==> config.mk <==
export PLATFORM = ihp-sg13g2
export DESIGN_NAME = game_timer_screen
export DESIGN_NICKNAME = d
export VERILOG_FILES = /design/src/rtl/game_timer_screen.sv
export SDC_FILE = /design/constraint.sdc
export NUM_CORES = 1
export LEC_CHECK = 0
export ABC_AREA = 0
export BUFFER_PORTS_ARGS = -buffer_cell sg13g2_buf_2
export CORE_ASPECT_RATIO = 1.25
export CORE_MARGIN = 17
export CORE_UTILIZATION = 56
export CTS_BUF_LIST = sg13g2_buf_8
export DETAILED_ROUTE_END_ITERATION = 10
export PLACE_DENSITY = 0.9
export SKIP_CTS_REPAIR_TIMING = 1
export SYNTH_ARGS = -nofsm -noshare
export SYNTH_HDL_FRONTEND = slang
export SYNTH_SLANG_ARGS = --single-unit
==> constraint.sdc <==
create_clock -name clk -period 1.5 [get_ports clk]
set_input_delay 0.3 -clock clk [delete_from_list [all_inputs] [get_ports clk]]
set_output_delay 0.3 -clock clk [all_outputs]
set_load 0.02 [all_outputs]
==> src/rtl/game_timer_screen.sv <==
// BCD stopwatch with best-time register, drawing both times as 4x7 segment digits on a 96x64 OLED.
// Define NEW_BEST_BLINK_EN to blink the best field after a new record; otherwise it stays steady.
module game_timer_screen #(
  parameter int unsigned TICK_DIV  = 6250000,
  parameter int unsigned DIGITS    = 3,
  parameter int unsigned TT_X0     = 54,
  parameter int unsigned TT_Y0     = 25,
  parameter int unsigned BT_X0     = 54,
  parameter int unsigned BT_Y0     = 47,
  parameter logic [15:0] FG_COLOUR = 16'h07E0,
  parameter logic [15:0] BG_COLOUR = 16'h0000
) (
  input  logic                  clk,
  input  logic                  reset,
  input  logic                  start,
  input  logic                  stop,
  input  logic [6:0]            x,
  input  logic [5:0]            y,
  output logic [15:0]           oled_data,
  output logic                  pixel_on,
  output logic [4*DIGITS-1:0]   time_bcd,
  output logic [4*DIGITS-1:0]   best_bcd,
  output logic                  best_valid,
  output logic                  new_best,
  output logic                  running
);
  localparam int unsigned   TW       = (TICK_DIV > 1) ? $clog2(TICK_DIV) : 1;
  localparam logic [TW-1:0] TICK_MAX = TW'(TICK_DIV - 1);
  localparam int unsigned   BW       = 4 * DIGITS;
  localparam logic [BW-1:0] ALL9     = {DIGITS{4'h9}};

  typedef enum logic [1:0] {IDLE, RUN, SHOW} state_t;
  state_t r_state, w_state_nxt;

  logic [TW-1:0] r_tick;
  logic [BW-1:0] r_live, r_time, r_best, w_live_inc, w_tt_val;
  logic          r_best_valid, r_new_best, r_pix;
  logic [15:0]   r_oled;
  logic          w_clear, w_latch, w_tick, w_better, w_best_vis, w_pix;

  // Segment mask {a,b,c,d,e,f,g}; non-decimal codes render blank.
  function automatic logic [6:0] seg_mask(input logic [3:0] d);
    case (d)
      4'd0:    seg_mask = 7'b1111110;
      4'd1:    seg_mask = 7'b0110000;
      4'd2:    seg_mask = 7'b1101101;
      4'd3:    seg_mask = 7'b1111001;
      4'd4:    seg_mask = 7'b0110011;
      4'd5:    seg_mask = 7'b1011011;
      4'd6:    seg_mask = 7'b1011111;
      4'd7:    seg_mask = 7'b1110000;
      4'd8:    seg_mask = 7'b1111111;
      4'd9:    seg_mask = 7'b1111011;
      default: seg_mask = 7'b0000000;
    endcase
  endfunction

  function automatic logic seg_pixel(input logic [6:0] m, input int unsigned c, input int unsigned r);
    return (m[6] && r == 0) || (m[5] && c == 3 && r <= 3) || (m[4] && c == 3 && r >= 3) ||
           (m[3] && r == 6) || (m[2] && c == 0 && r >= 3) || (m[1] && c == 0 && r <= 3) ||
           (m[0] && r == 3);
  endfunction

  function automatic logic field_on(input logic [BW-1:0] val, input int unsigned x0,
                                    input int unsigned y0, input int unsigned px,
                                    input int unsigned py);
    logic        hit;
    int unsigned cx;
    hit = 1'b0;
    if (py >= y0 && py < y0 + 7) begin
      for (int unsigned i = 0; i < DIGITS; i++) begin
        cx = x0 + 6 * i;
        if (px >= cx && px < cx + 4)
          hit = hit | seg_pixel(seg_mask(4'(val >> (4 * (DIGITS - 1 - i)))), px - cx, py - y0);
      end
    end
    return hit;
  endfunction

  // Stop has priority over start in RUN; in SHOW a simultaneous stop is simply ignored.
  assign w_latch  = (r_state == RUN) && stop;
  assign w_clear  = start && !w_latch;
  assign w_tick   = (r_state == RUN) && (r_tick == TICK_MAX);
  assign w_better = !r_best_valid || (r_live < r_best);

  always_comb begin
    w_state_nxt = r_state;
    case (r_state)
      IDLE:    if (start) w_state_nxt = RUN;
      RUN:     if (stop) w_state_nxt = SHOW;
      SHOW:    if (start) w_state_nxt = RUN;
      default: w_state_nxt = IDLE;
    endcase
  end

  always_ff @(posedge clk) begin
    if (reset) r_state <= IDLE;
    else       r_state <= w_state_nxt;
  end

  always_comb begin
    logic       carry;
    logic [3:0] dig;
    w_live_inc = r_live;
    carry      = 1'b1;
    dig        = 4'd0;
    for (int unsigned i = 0; i < DIGITS; i++) begin
      dig = 4'(r_live >> (4 * i));
      if (carry) begin
        if (dig == 4'd9) dig = 4'd0;
        else begin
          dig   = dig + 4'd1;
          carry = 1'b0;
        end
        w_live_inc = (w_live_inc & ~(BW'(4'hF) << (4 * i))) | (BW'(dig) << (4 * i));
      end
    end
    if (r_live == ALL9) w_live_inc = r_live;
  end

  always_ff @(posedge clk) begin
    if (reset) begin
      r_tick       <= '0;
      r_live       <= '0;
      r_time       <= '0;
      r_best       <= '0;
      r_best_valid <= 1'b0;
      r_new_best   <= 1'b0;
    end else begin
      if (w_clear) begin
        r_tick <= '0;
        r_live <= '0;
      end else if (r_state == RUN && !stop) begin
        r_tick <= w_tick ? '0 : r_tick + 1'b1;
        if (w_tick) r_live <= w_live_inc;
      end
      if (w_latch) begin
        r_time <= r_live;
        if (w_better) begin
          r_best       <= r_live;
          r_best_valid <= 1'b1;
          r_new_best   <= 1'b1;
        end else begin
          r_new_best   <= 1'b0;
        end
      end
    end
  end

`ifdef NEW_BEST_BLINK_EN
  logic [TW-1:0] r_bdiv;
  logic [1:0]    r_bphase;

  // Phase counts ticks since the last stop; bit 1 set means the blank half of the blink.
  always_ff @(posedge clk) begin
    if (reset || w_latch) begin
      r_bdiv   <= '0;
      r_bphase <= '0;
    end else if (r_bdiv == TICK_MAX) begin
      r_bdiv   <= '0;
      r_bphase <= r_bphase + 2'd1;
    end else begin
      r_bdiv   <= r_bdiv + 1'b1;
    end
  end

  assign w_best_vis = r_best_valid && !(r_new_best && (r_state != RUN) && r_bphase[1]);
`else
  assign w_best_vis = r_best_valid;
`endif

  assign w_tt_val = (r_state == RUN) ? r_live : r_time;
  assign w_pix    = field_on(w_tt_val, TT_X0, TT_Y0, 32'(x), 32'(y)) ||
                    (w_best_vis && field_on(r_best, BT_X0, BT_Y0, 32'(x), 32'(y)));

  always_ff @(posedge clk) begin
    if (reset) begin
      r_oled <= BG_COLOUR;
      r_pix  <= 1'b0;
    end else begin
      r_oled <= w_pix ? FG_COLOUR : BG_COLOUR;
      r_pix  <= w_pix;
    end
  end

  assign oled_data  = r_oled;
  assign pixel_on   = r_pix;
  assign time_bcd   = r_time;
  assign best_bcd   = r_best;
  assign best_valid = r_best_valid;
  assign new_best   = r_new_best;
  assign running    = (r_state == RUN);
endmodule
# After elaboration in Yosys (flattened, before gate mapping)

Memory sizes are Yosys's and may differ from the RTL's. A register that Yosys moved wholly into a read port is not among the register bits.
Cells that the tools add are included.

Add/sub/neg operators: 9
$lt $le $gt $ge: 15
Equality and inequality tests: 16
Multiplexer cells: 47
Bitwise logic cells: 8
Reductions and logical operators: 128

Operators by type and width:

| kind                  | number |
|---|---|
| $eq 32x2->1 const B   | 5 |
| $logic_not 32->1      | 5 |
| $mux 7                | 12 |
| $logic_and 1x1->1     | 76 |
| $eq 32x3->1 const B   | 2 |
| $ge 32x2->1 const B   | 2 |
| $le 32x2->1 const B   | 2 |
| $mux 4                | 11 |
| $logic_or 1x1->1      | 38 |
| $mux 12               | 3 |
| $add 23x1->23 const B | 1 |
| $eq 23x23->1 const B  | 1 |
| $mux 23               | 1 |
| $mux 1                | 16 |
| $sub 7x6->8 const B   | 2 |
| $ge 7x6->1 const B    | 2 |
| $lt 7x7->1 const B    | 2 |
| $add 4x1->4 const B   | 3 |
| $eq 12x12->1 const B  | 1 |
| $eq 4x4->1 const B    | 3 |
| $lt 12x12->1          | 1 |
| $lt 6x6->1 const B    | 2 |
| $or 12x4->12          | 1 |
| $or 12x8->12          | 1 |
| 22 further kinds      | 30 |

Register bits after elaboration: 80
Bits in read-only memories: 672
Input bits: 17
Output and inout port bits: 44
Logic and storage cells: 238
Memories kept: 6

Memories:

| memory          | depth | width | rd ports | clocked after memory_dff | write ports | RTL line | source |
|---|---|---|---|---|---|---|---|
| (no name shown) | 16    | 7     | 1        | 1                        | 0           | 43       | `case (d)` |
| (no name shown) | 16    | 7     | 1        | 1                        | 0           | 43       |  |
| (no name shown) | 16    | 7     | 1        | 1                        | 0           | 43       |  |
| (no name shown) | 16    | 7     | 1        | 0                        | 0           | 43       |  |
| (no name shown) | 16    | 7     | 1        | 0                        | 0           | 43       |  |
| (no name shown) | 16    | 7     | 1        | 0                        | 0           | 43       |  |

# Depth between registers and ports, before layout

Gate-level depths: netlist of the first run.

Depth after elaboration: 23
Depth in mapped cells: 13
Gate-level depth less buffers: 10

# Least setup slack after synthesis of the first run

OpenSTA, ideal clock, no wires.

Kind: register to register
Start point: reg r_best[9] (netlist: best_bcd[9])
End point: reg with a tool-made name
Library setup time: 128 ps
Data arrival time: 1500 ps
Required time: 1372 ps
Setup slack: -128 ps
Cell stages (with the launch flop): 13
Path buffers: 3
Clock period less this slack: 1628 ps
Path through: dfrbpq_1 buf_8 nor2b_1 a21o_1 and4_1 a221oi_1 a21oi_2 buf_8 mux2_1 buf_4 o21ai_1 o21ai_1 o21ai_1

RTL lines:

| item                   | RTL line | source |
|---|---|---|
| from (decl)            | 36       | `logic [BW-1:0] r_live, r_time, r_best, w_live_inc, w_tt_val;` |
| from (signal assigned) | 140      | `r_best <= r_live;` |

==> results of run 1 <==
-- worst max-delay path, stage by stage, from the launching register on --
cell and delay [ps]:
dfrbpq_1 250, nand2b_1 130, a21o_1 150, and4_1 110, a221oi_1 190, a21oi_2 120
buf_2 100, buf_2 80, buf_8 90, buf_8 80, o21ai_1 120, nand2_1 140
o21ai_1 140
-- path summary, 6_finish.rpt --
| path | startpoint | endpoint |
|---|---|---|
| hold reg to reg | new_best | new_best |
| hold / removal | reset | best_valid |
| setup / recovery | r_live[9] | flip-flop |
| setup reg to reg | r_live[9] | flip-flop |
-- per-layer routing --
| metal | wire length (µm) | share of wire [%] | up-vias |
|---|---|---|---|
| Metal1 | - | - | 3166 |
| Metal2 | 13800 | 47 | 3079 |
| Metal3 | 10300 | 35 | 679 |
| Metal4 | 5200 | 18 | 28 |
| Metal5 | 151 | 0.51 | - |
-- cell type report --
class / instances / area (µm²)
clock buffers: 17 / 401
clock inverters: 15 / 81.6
fillers: 724 / 4660
inverters: 43 / 252
multi-input cells: 569 / 6010
flip-flops and latches: 85 / 4190
tie cells: 95 / 689
repair buffers: 259 / 2440
-- per-stage QoR --
step / worst slack, ps / total power [µW] / setup TNS, ps / hold WS (ps) / utilization, %
after floorplan: -74.3 / 3240 / -663 / 299 / -
after global placement: -83.8 / 3310 / -1380 / 298 / 68.2
after detailed placement: -141 / 3320 / -2420 / 303 / 68.2
after CTS: -186 / 4810 / -3470 / 234 / 70.8
after global routing: -428 / 5030 / -11750 / 233 / 75.1
final: -351 / 4910 / -8040 / 259 / 75.1
-- power by group --
part	internal (µW)	switching (µW)
Combinational	144	202
Sequential	3020	5.31
Clock	857	676
-- placed cells by master (no fill, tap or decap), types with 14 or more instances in the layout --
master / instances
nor3_1: 15
nand2_2: 15
a22oi_1: 16
tiehi: 85
buf_2: 80
buf_8: 36
nand2_1: 70
dfrbpq_1: 71
and2_1: 21
a21oi_1: 49
dfrbpq_2: 14
mux2_1: 29
inv_1: 54
o21ai_1: 59
buf_1: 154
nand3_1: 17
xnor2_1: 25
nand2b_1: 38
nor2b_1: 16
nor2_1: 69
-- logic make-up (layout without fill, tap and decap cells) --
| logic type | Yosys count | after routing | share of synthesized area, % |
|---|---|---|---|
| flip-flops | 85 | 85 | 38.4 |
| XOR/XNOR | 38 | 38 | 5.08 |
| AO/OA/AOI/OAI | 150 | 150 | 13.6 |
| buffers and inverters | 116 | 334 | 8.86 |
| other | 2 | 95 | 0.134 |
| multiplexers | 41 | 41 | 6.86 |
| AND/OR/NAND/NOR | 340 | 340 | 27.1 |
==> flow_metrics.env, run 1 <==
export IMPL_violations="max-fanout violations, negative setup slack"
export IMPL_grt_util_metal3_pct=13.5
export IMPL_viasPerCell=6.42
export IMPL_required_ps=1590
export IMPL_diodes=0
export IMPL_maxCapViolCount=0
export IMPL_fin_area_um2=14100
export IMPL_dpl_hpwl_mm=18.5
export IMPL_core_area_um2=18700
export IMPL_use_metal2_pct=29.8
export IMPL_yosysSeqAreaShare_pct=38.4
export IMPL_vias=6952
export IMPL_worst_pin_slew_ps=277
export IMPL_initial_core_util_pct=57.9
export IMPL_drive_above_1_share_pct=19.8
export IMPL_p_leak_uw=0.403
export IMPL_gp_congestion=0.555
export IMPL_cts_tree="built"
export IMPL_cts_root_buf="buf_8"
export IMPL_path_class="flip-flop to flip-flop"
export IMPL_slew_viol_final=0
export IMPL_ys_warn_count=1
export IMPL_top_usage_layer="Metal2"
export IMPL_holdPathStages=2
export IMPL_drc=0
export IMPL_grt_overflow=0
export IMPL_groute_usage_overall_pct=10.7
export IMPL_final_min_clock_period_ps=1850
export IMPL_dp_cells=1030
export IMPL_synth_top_area_cell="dfrbpq_1"
export IMPL_grt_pass1_wl_mm=37.3
export IMPL_fin_skew_ps=6.09
export IMPL_grt_pass1_vias=5753
export IMPL_synth_cells=772
export IMPL_core_rowCount=40
export IMPL_r2r_setup_slack_ps=-350
export IMPL_clock_sink_count=85
export IMPL_dieArea_um2=30100
export IMPL_clk_latency_ps=240
export IMPL_synthDistinctLibCells=38
export IMPL_antenna_found_initial=0
export IMPL_numCtsBuffers=17
export IMPL_wl_per_cell_um=27.2
export IMPL_status="complete, but fails checks"
export IMPL_setup_slack_ps=-351
export IMPL_chipHeight_um=190
export IMPL_ys_ff_latch=85
export IMPL_max_freq_mhz=540
export IMPL_io_pins=61
export IMPL_setup_viol=35
export IMPL_cp_start_kind="flip-flop"
export IMPL_post_layout_nonfiller_instances=1083
export IMPL_worstPathMaxFanout=8
export IMPL_antenna_left=0
export IMPL_grtUsagemetal4_pct=1.82
export IMPL_syn_area_um2=10800
export IMPL_io_buffers=50
export IMPL_vdd_ir_drop_max_mv=7.76
export IMPL_tap_cells=0
export IMPL_synth_area_per_cell_um2=14.1
export IMPL_drtIter0Drc=853
export IMPL_clockBufferDepth=2
export IMPL_synthToLayoutAreaGrowth_pct=29.7
export IMPL_die_w_um=158
export IMPL_hold_viol_final=0
export IMPL_synth_ff_type="dfrbpq_1"
export IMPL_grt_start_max_net_pins=17
export IMPL_p_per_area_nw_per_um2=349
export IMPL_reg2reg_depth=12
export IMPL_relSlewSlack_pct=89.0
export IMPL_num_nets_final=1087
export IMPL_min_period_over_period_pct=123
export IMPL_clkTransAtPathRegs_ps=30
export IMPL_totalWireLength_mm=29.5
export IMPL_rsz0062_at_grt="true"
export IMPL_first_pass_iters=5
export IMPL_synth_top_area_share_pct=38.4
export IMPL_holdCritPathClass="primary input to flip-flop"
export IMPL_cp_arrival_ps=1940
export IMPL_yosys_top_cells_area="dfrbpq_1, mux2_1, nand2_1, nor2_1, o21ai_1"
export IMPL_end_kind="flip-flop"
export IMPL_drv_fanout=1
export IMPL_synthTopCellsByCount="dfrbpq_1, nand2_1, nor2_1, o21ai_1, a21oi_1"
export IMPL_placed_cell_area_um2=12800
export IMPL_htreeDepth=4
export IMPL_synth_most_common_cell="dfrbpq_1"
Power figures use the tool's default switching activity.
==> inputs of run 2 (changes only) <==
- SETUP_SLACK_MARGIN: not set -> 0.15
==> run 2 against run 1 <==
  * The flow still finishes with violations (max-fanout violations, negative setup slack)
  * Register-to-register slack improved by 30 ps
  * Final area increased by 0.35%
  * Critical path depth decreased by 1
  * Largest power group unchanged
==> flow_metrics.env, run 2 (synthesized netlist as in run 1, its figures left out) <==
export IMPL_grt_pass1_vias=5764
export IMPL_grt_pass1_wl_mm=36.3
export IMPL_reg2reg_depth=11
export IMPL_cp_arrival_ps=1920
export IMPL_io_pins=61
export IMPL_cts_tree="built"
export IMPL_relSlewSlack_pct=90.1
export IMPL_worst_pin_slew_ps=247
export IMPL_rsz0062_at_grt="true"
export IMPL_p_leak_uw=0.401
export IMPL_final_min_clock_period_ps=1820
export IMPL_min_from="reset"
export IMPL_drc=0
export IMPL_setup_slack_ps=-321
export IMPL_r2r_setup_slack_ps=-320
export IMPL_dp_cells=1025
export IMPL_required_ps=1600
export IMPL_hold_viol_final=0
export IMPL_setup_viol=50
export IMPL_vias=6686
export IMPL_vdd_ir_drop_max_mv=8.58
export IMPL_grt_overflow=0
export IMPL_worstPathMaxFanout=7
export IMPL_io_buffers=50
export IMPL_clk_latency_ps=230
export IMPL_cts_root_buf="buf_8"
export IMPL_fin_skew_ps=7.73
export IMPL_grt_start_max_net_pins=17
export IMPL_groute_usage_overall_pct=10.3
export IMPL_dpl_hpwl_mm=18.2
export IMPL_wl_per_cell_um=24.9
export IMPL_holdPathStages=2
export IMPL_num_nets_final=1088
export IMPL_chipHeight_um=190
export IMPL_diodes=0
export IMPL_antenna_left=0
export IMPL_htreeDepth=4
export IMPL_layout_common_cells="buf_1, tiehi, buf_2, dfrbpq_1, nand2_1"
export IMPL_clock_sink_count=85
export IMPL_timing_rr_start="best_bcd[6]"
export IMPL_hold_slack_ps=260
export IMPL_drtIter0Drc=599
export IMPL_maxCapViolCount=0
export IMPL_clkTransAtPathRegs_ps=30
export IMPL_min_period_over_period_pct=121
export IMPL_min_to="time_bcd[8]"
export IMPL_first_pass_iters=5
export IMPL_dieArea_um2=30100
export IMPL_post_layout_nonfiller_instances=1080
export IMPL_max_freq_mhz=549
export IMPL_end_kind="flip-flop"
export IMPL_final_common_cell="buf_1"
export IMPL_p_per_area_nw_per_um2=344
export IMPL_cp_start_kind="flip-flop"
export IMPL_numCtsBuffers=17
export IMPL_violations="max-fanout violations, negative setup slack"
export IMPL_totalWireLength_mm=26.9
export IMPL_core_rowCount=40
export IMPL_antenna_found_initial=0
export IMPL_die_w_um=158
export IMPL_initial_core_util_pct=57.9
export IMPL_path_class="flip-flop to flip-flop"
export IMPL_tap_cells=0
export IMPL_gp_congestion=0.564
export IMPL_holdCritPathClass="primary input to flip-flop"
export IMPL_clockBufferDepth=2
export IMPL_drive_above_1_share_pct=19.4
export IMPL_status="complete, but fails checks"
export IMPL_synthToLayoutAreaGrowth_pct=30.1
export IMPL_core_area_um2=18700
export IMPL_viasPerCell=6.19
export IMPL_drv_fanout=1
export IMPL_slew_viol_final=0
## run 2: changes by cell type in the layout (fill, tap and decap cells not counted), moves of 3 or more
cell | before | now
a21oi_1 | 49 | 52
a21oi_2 | 10 | 7
dfrbpq_1 | 71 | 77
dfrbpq_2 | 14 | 8
inv_1 | 54 | 50
mux2_1 | 29 | 33
mux2_2 | 12 | 8
nor2_1 | 69 | 63
nor2_2 | 12 | 18
## run 2: cell type report
class,count,area [µm²]
Multi-Input combinational cell,569,6000
Fill cell,729,4610
Sequential cell,85,4180
Timing Repair Buffer,260,2520
Tie cell,95,689
Clock buffer,17,401
Inverter,43,269
Clock inverter,11,59.9
## run 2: worst max-delay path by stage
stage | startpoint | end | slack, ps
2_1_floorplan | best_bcd[6] | flip-flop | -70
6_report | best_bcd[6] | flip-flop | -320
5_1_grt | best_bcd[3] | flip-flop | -400
3_5_place_dp | best_bcd[5] | flip-flop | -100
3_3_place_gp | r_live[8] | flip-flop | -60
4_1_cts | best_bcd[5] | flip-flop | -130
## run 2: critical path: stages (launching register included)
cell,delay [ps]
dfrbpq_2,190
nand2b_1,110
and4_1,210
and4_1,160
a221oi_1,110
a21oi_2,150
buf_8,120
buf_1,90
mux2_1,200
nor3_2,140
nor2b_1,140
a221oi_1,90
## run 2: power breakdown
group / switching [µW] / total, µW / internal (µW)
Combinational: 201 / 362 / 161
Clock: 623 / 1470 / 847
Sequential: 5.47 / 3030 / 3020
Total: 829 / 4860 / 4030
## run 2: layer usage
layer	vias up	routed length, µm	global-route usage, %	share of wire [%]
Metal1	3165	-	-	-
Metal2	2966	13500	29.2	50
Metal3	550	9410	13.1	35
Metal4	5	3960	1.29	15
Metal5	-	20	0	0.074
## run 2: stage by stage
stage	total power, µW	area, µm²	setup slack, ps	TNS [ps]	util, %
after global routing	4990	14100	-403	-12770	75.4
after detailed placement	3330	12800	-96.7	-1510	68.5
after floorplan	3250	11700	-74.2	-686	-
final	4860	14100	-321	-6640	75.4
after CTS	4770	13300	-127	-2130	70.9
after global placement	3320	12800	-63.2	-649	68.5
==> inputs of run 3 (changes only) <==
- CELL_PAD_IN_SITES_DETAIL_PLACEMENT: not set -> 0
- CELL_PAD_IN_SITES_GLOBAL_PLACEMENT: not set -> 1
- CORE_UTILIZATION: 56 -> 44
==> run 3 against run 2 <==
  * The run still ends with max-fanout violations, negative setup slack unresolved
  * Total power down 0.81%
  * Via count down 10%
  * Cell count up 1.1%
==> flow_metrics.env, run 3 (synthesized netlist as in run 1, its figures left out) <==
export IMPL_dpl_hpwl_mm=18.5
export IMPL_required_ps=1610
export IMPL_cp_start_kind="flip-flop"
export IMPL_cp_arrival_ps=1750
export IMPL_cts_tree="built"
export IMPL_wirelength_metal2_mm=12.8
export IMPL_wl_per_cell_um=21.4
export IMPL_end_kind="flip-flop"
export IMPL_min_from="start"
export IMPL_min_period_over_period_pct=110
export IMPL_die_w_um=174
export IMPL_grt_pass1_wl_mm=36.0
export IMPL_diodes=0
export IMPL_placed_cell_area_um2=12900
export IMPL_antenna_left=0
export IMPL_io_pins=61
export IMPL_register_area_um2=4180
export IMPL_reg2reg_depth=12
export IMPL_timing_rr_start="best_bcd[9]"
export IMPL_tap_cells=0
export IMPL_initial_core_util_pct=45.5
export IMPL_htreeDepth=4
export IMPL_totalWireLength_mm=23.4
export IMPL_worst_pin_slew_ps=251
export IMPL_dieArea_um2=36600
export IMPL_fin_area_um2=13900
export IMPL_clockBufferDepth=2
export IMPL_grt_overflow=0
export IMPL_status="complete, but fails checks"
export IMPL_violations="max-fanout violations, negative setup slack"
export IMPL_clock_sink_count=85
export IMPL_holdCritPathClass="primary input to flip-flop"
export IMPL_hold_viol_final=0
export IMPL_slew_viol_final=0
export IMPL_grt_start_max_net_pins=17
export IMPL_p_per_area_nw_per_um2=346
export IMPL_maxCapViolCount=0
export IMPL_relSlewSlack_pct=90.0
export IMPL_setup_viol=26
export IMPL_cts_root_buf="buf_8"
export IMPL_vdd_ir_drop_max_mv=3.99
export IMPL_max_freq_mhz=609
export IMPL_worstPathMaxFanout=8
export IMPL_viasPerCell=5.49
export IMPL_io_buffers=50
export IMPL_final_common_cell="buf_1"
export IMPL_wl_metal3_mm=8.83
export IMPL_fin_skew_ps=7.21
export IMPL_grt_pass1_vias=5826
export IMPL_core_area_um2=23800
export IMPL_metal4_length_mm=1.70
export IMPL_drc=0
export IMPL_synthToLayoutAreaGrowth_pct=28.3
export IMPL_num_nets_final=1096
export IMPL_rsz0062_at_grt="true"
export IMPL_final_min_clock_period_ps=1640
export IMPL_numCtsBuffers=17
export IMPL_antenna_found_initial=0
export IMPL_groute_usage_overall_pct=8.46
export IMPL_setup_slack_ps=-143
export IMPL_p_total_uw=4820
export IMPL_layout_common_cells="buf_1, tiehi, buf_2, dfrbpq_1, nor2_1"
export IMPL_drive_above_1_share_pct=17.9
export IMPL_n_fill_cell=1348
export IMPL_drtIter0Drc=386
export IMPL_core_rowCount=45
export IMPL_clk_latency_ps=230
export IMPL_hold_slack_ps=292
export IMPL_path_class="flip-flop to flip-flop"
export IMPL_first_pass_iters=5
export IMPL_gp_congestion=0.464
export IMPL_dp_slack_ps=-168
export IMPL_multi_input_area_um2=5970
export IMPL_drv_fanout=1
export IMPL_holdPathStages=3
export IMPL_p_leak_uw=0.683
export IMPL_fin_tns_setup_ps=-2420
export IMPL_min_to="r_state[0]"
export IMPL_r2r_setup_slack_ps=-140
export IMPL_chipHeight_um=210
export IMPL_vias=5994
export IMPL_clkTransAtPathRegs_ps=30
## run 3: cell types whose count changed in the layout (fill, tap and decap cells not counted), moves of 4 or more
cell / previous run / this run
buf_1: 153 / 165
buf_16: 4 / 0
buf_4: 6 / 10
buf_8: 35 / 28
inv_1: 50 / 54
nor2_1: 63 / 71
nor2_2: 18 / 10
## run 3: worst max path at each step
stage                       startpoint         to  cells after the start
final                      best_bcd[9]  flip-flop                     12
after global routing       best_bcd[2]  flip-flop                     12
after CTS                 best_bcd[11]  flip-flop                     11
after detailed placement    r_live[11]  flip-flop                     11
after global placement    best_bcd[11]  flip-flop                     11
after floorplan            best_bcd[6]  flip-flop                     12
## run 3: area by class of cell
type	instances	area share [%]
tie	95	4.96
clock inverter	15	0.587
inverter	43	1.81
timing repair buffer	268	16.9
sequential	85	30.0
clock buffer	17	2.88
multi-input combinational	569	42.9
## run 3: metrics by stage
step | instances | utilization, %
CTS | 1072 | 56.2
finish | 1092 | 58.4
global placement | 1040 | 54.2
floorplan | 865 | -
global route | 1092 | 58.4
detailed placement | 1040 | 54.2
## run 3: per-layer routing
| metal | vias to the layer above | part of all wire [%] | global-route usage (%) |
|---|---|---|---|
| Metal1 | 3170 | - | - |
| Metal2 | 2602 | 55 | 23.1 |
| Metal3 | 219 | 38 | 11.5 |
| Metal4 | 3 | 7.3 | 0.768 |
| Metal5 | - | 0.13 | 0 |
## run 3: where the power goes
part	total (µW)	internal (µW)	switching, µW
registers	3030	3020	5.30
clock network	1490	856	638
logic	300	122	178
total	4820	4000	821
## run 3: worst max-delay path, stage by stage (launching register included)
cell      delay [ps]
dfrbpq_2         190
nor2b_2          130
a21oi_1           80
o21ai_1          160
a221oi_1         120
a21oi_2          130
buf_1            110
buf_8             90
buf_1             70
mux2_1           160
or4_1            160
and2_1            90
nand2_1           30
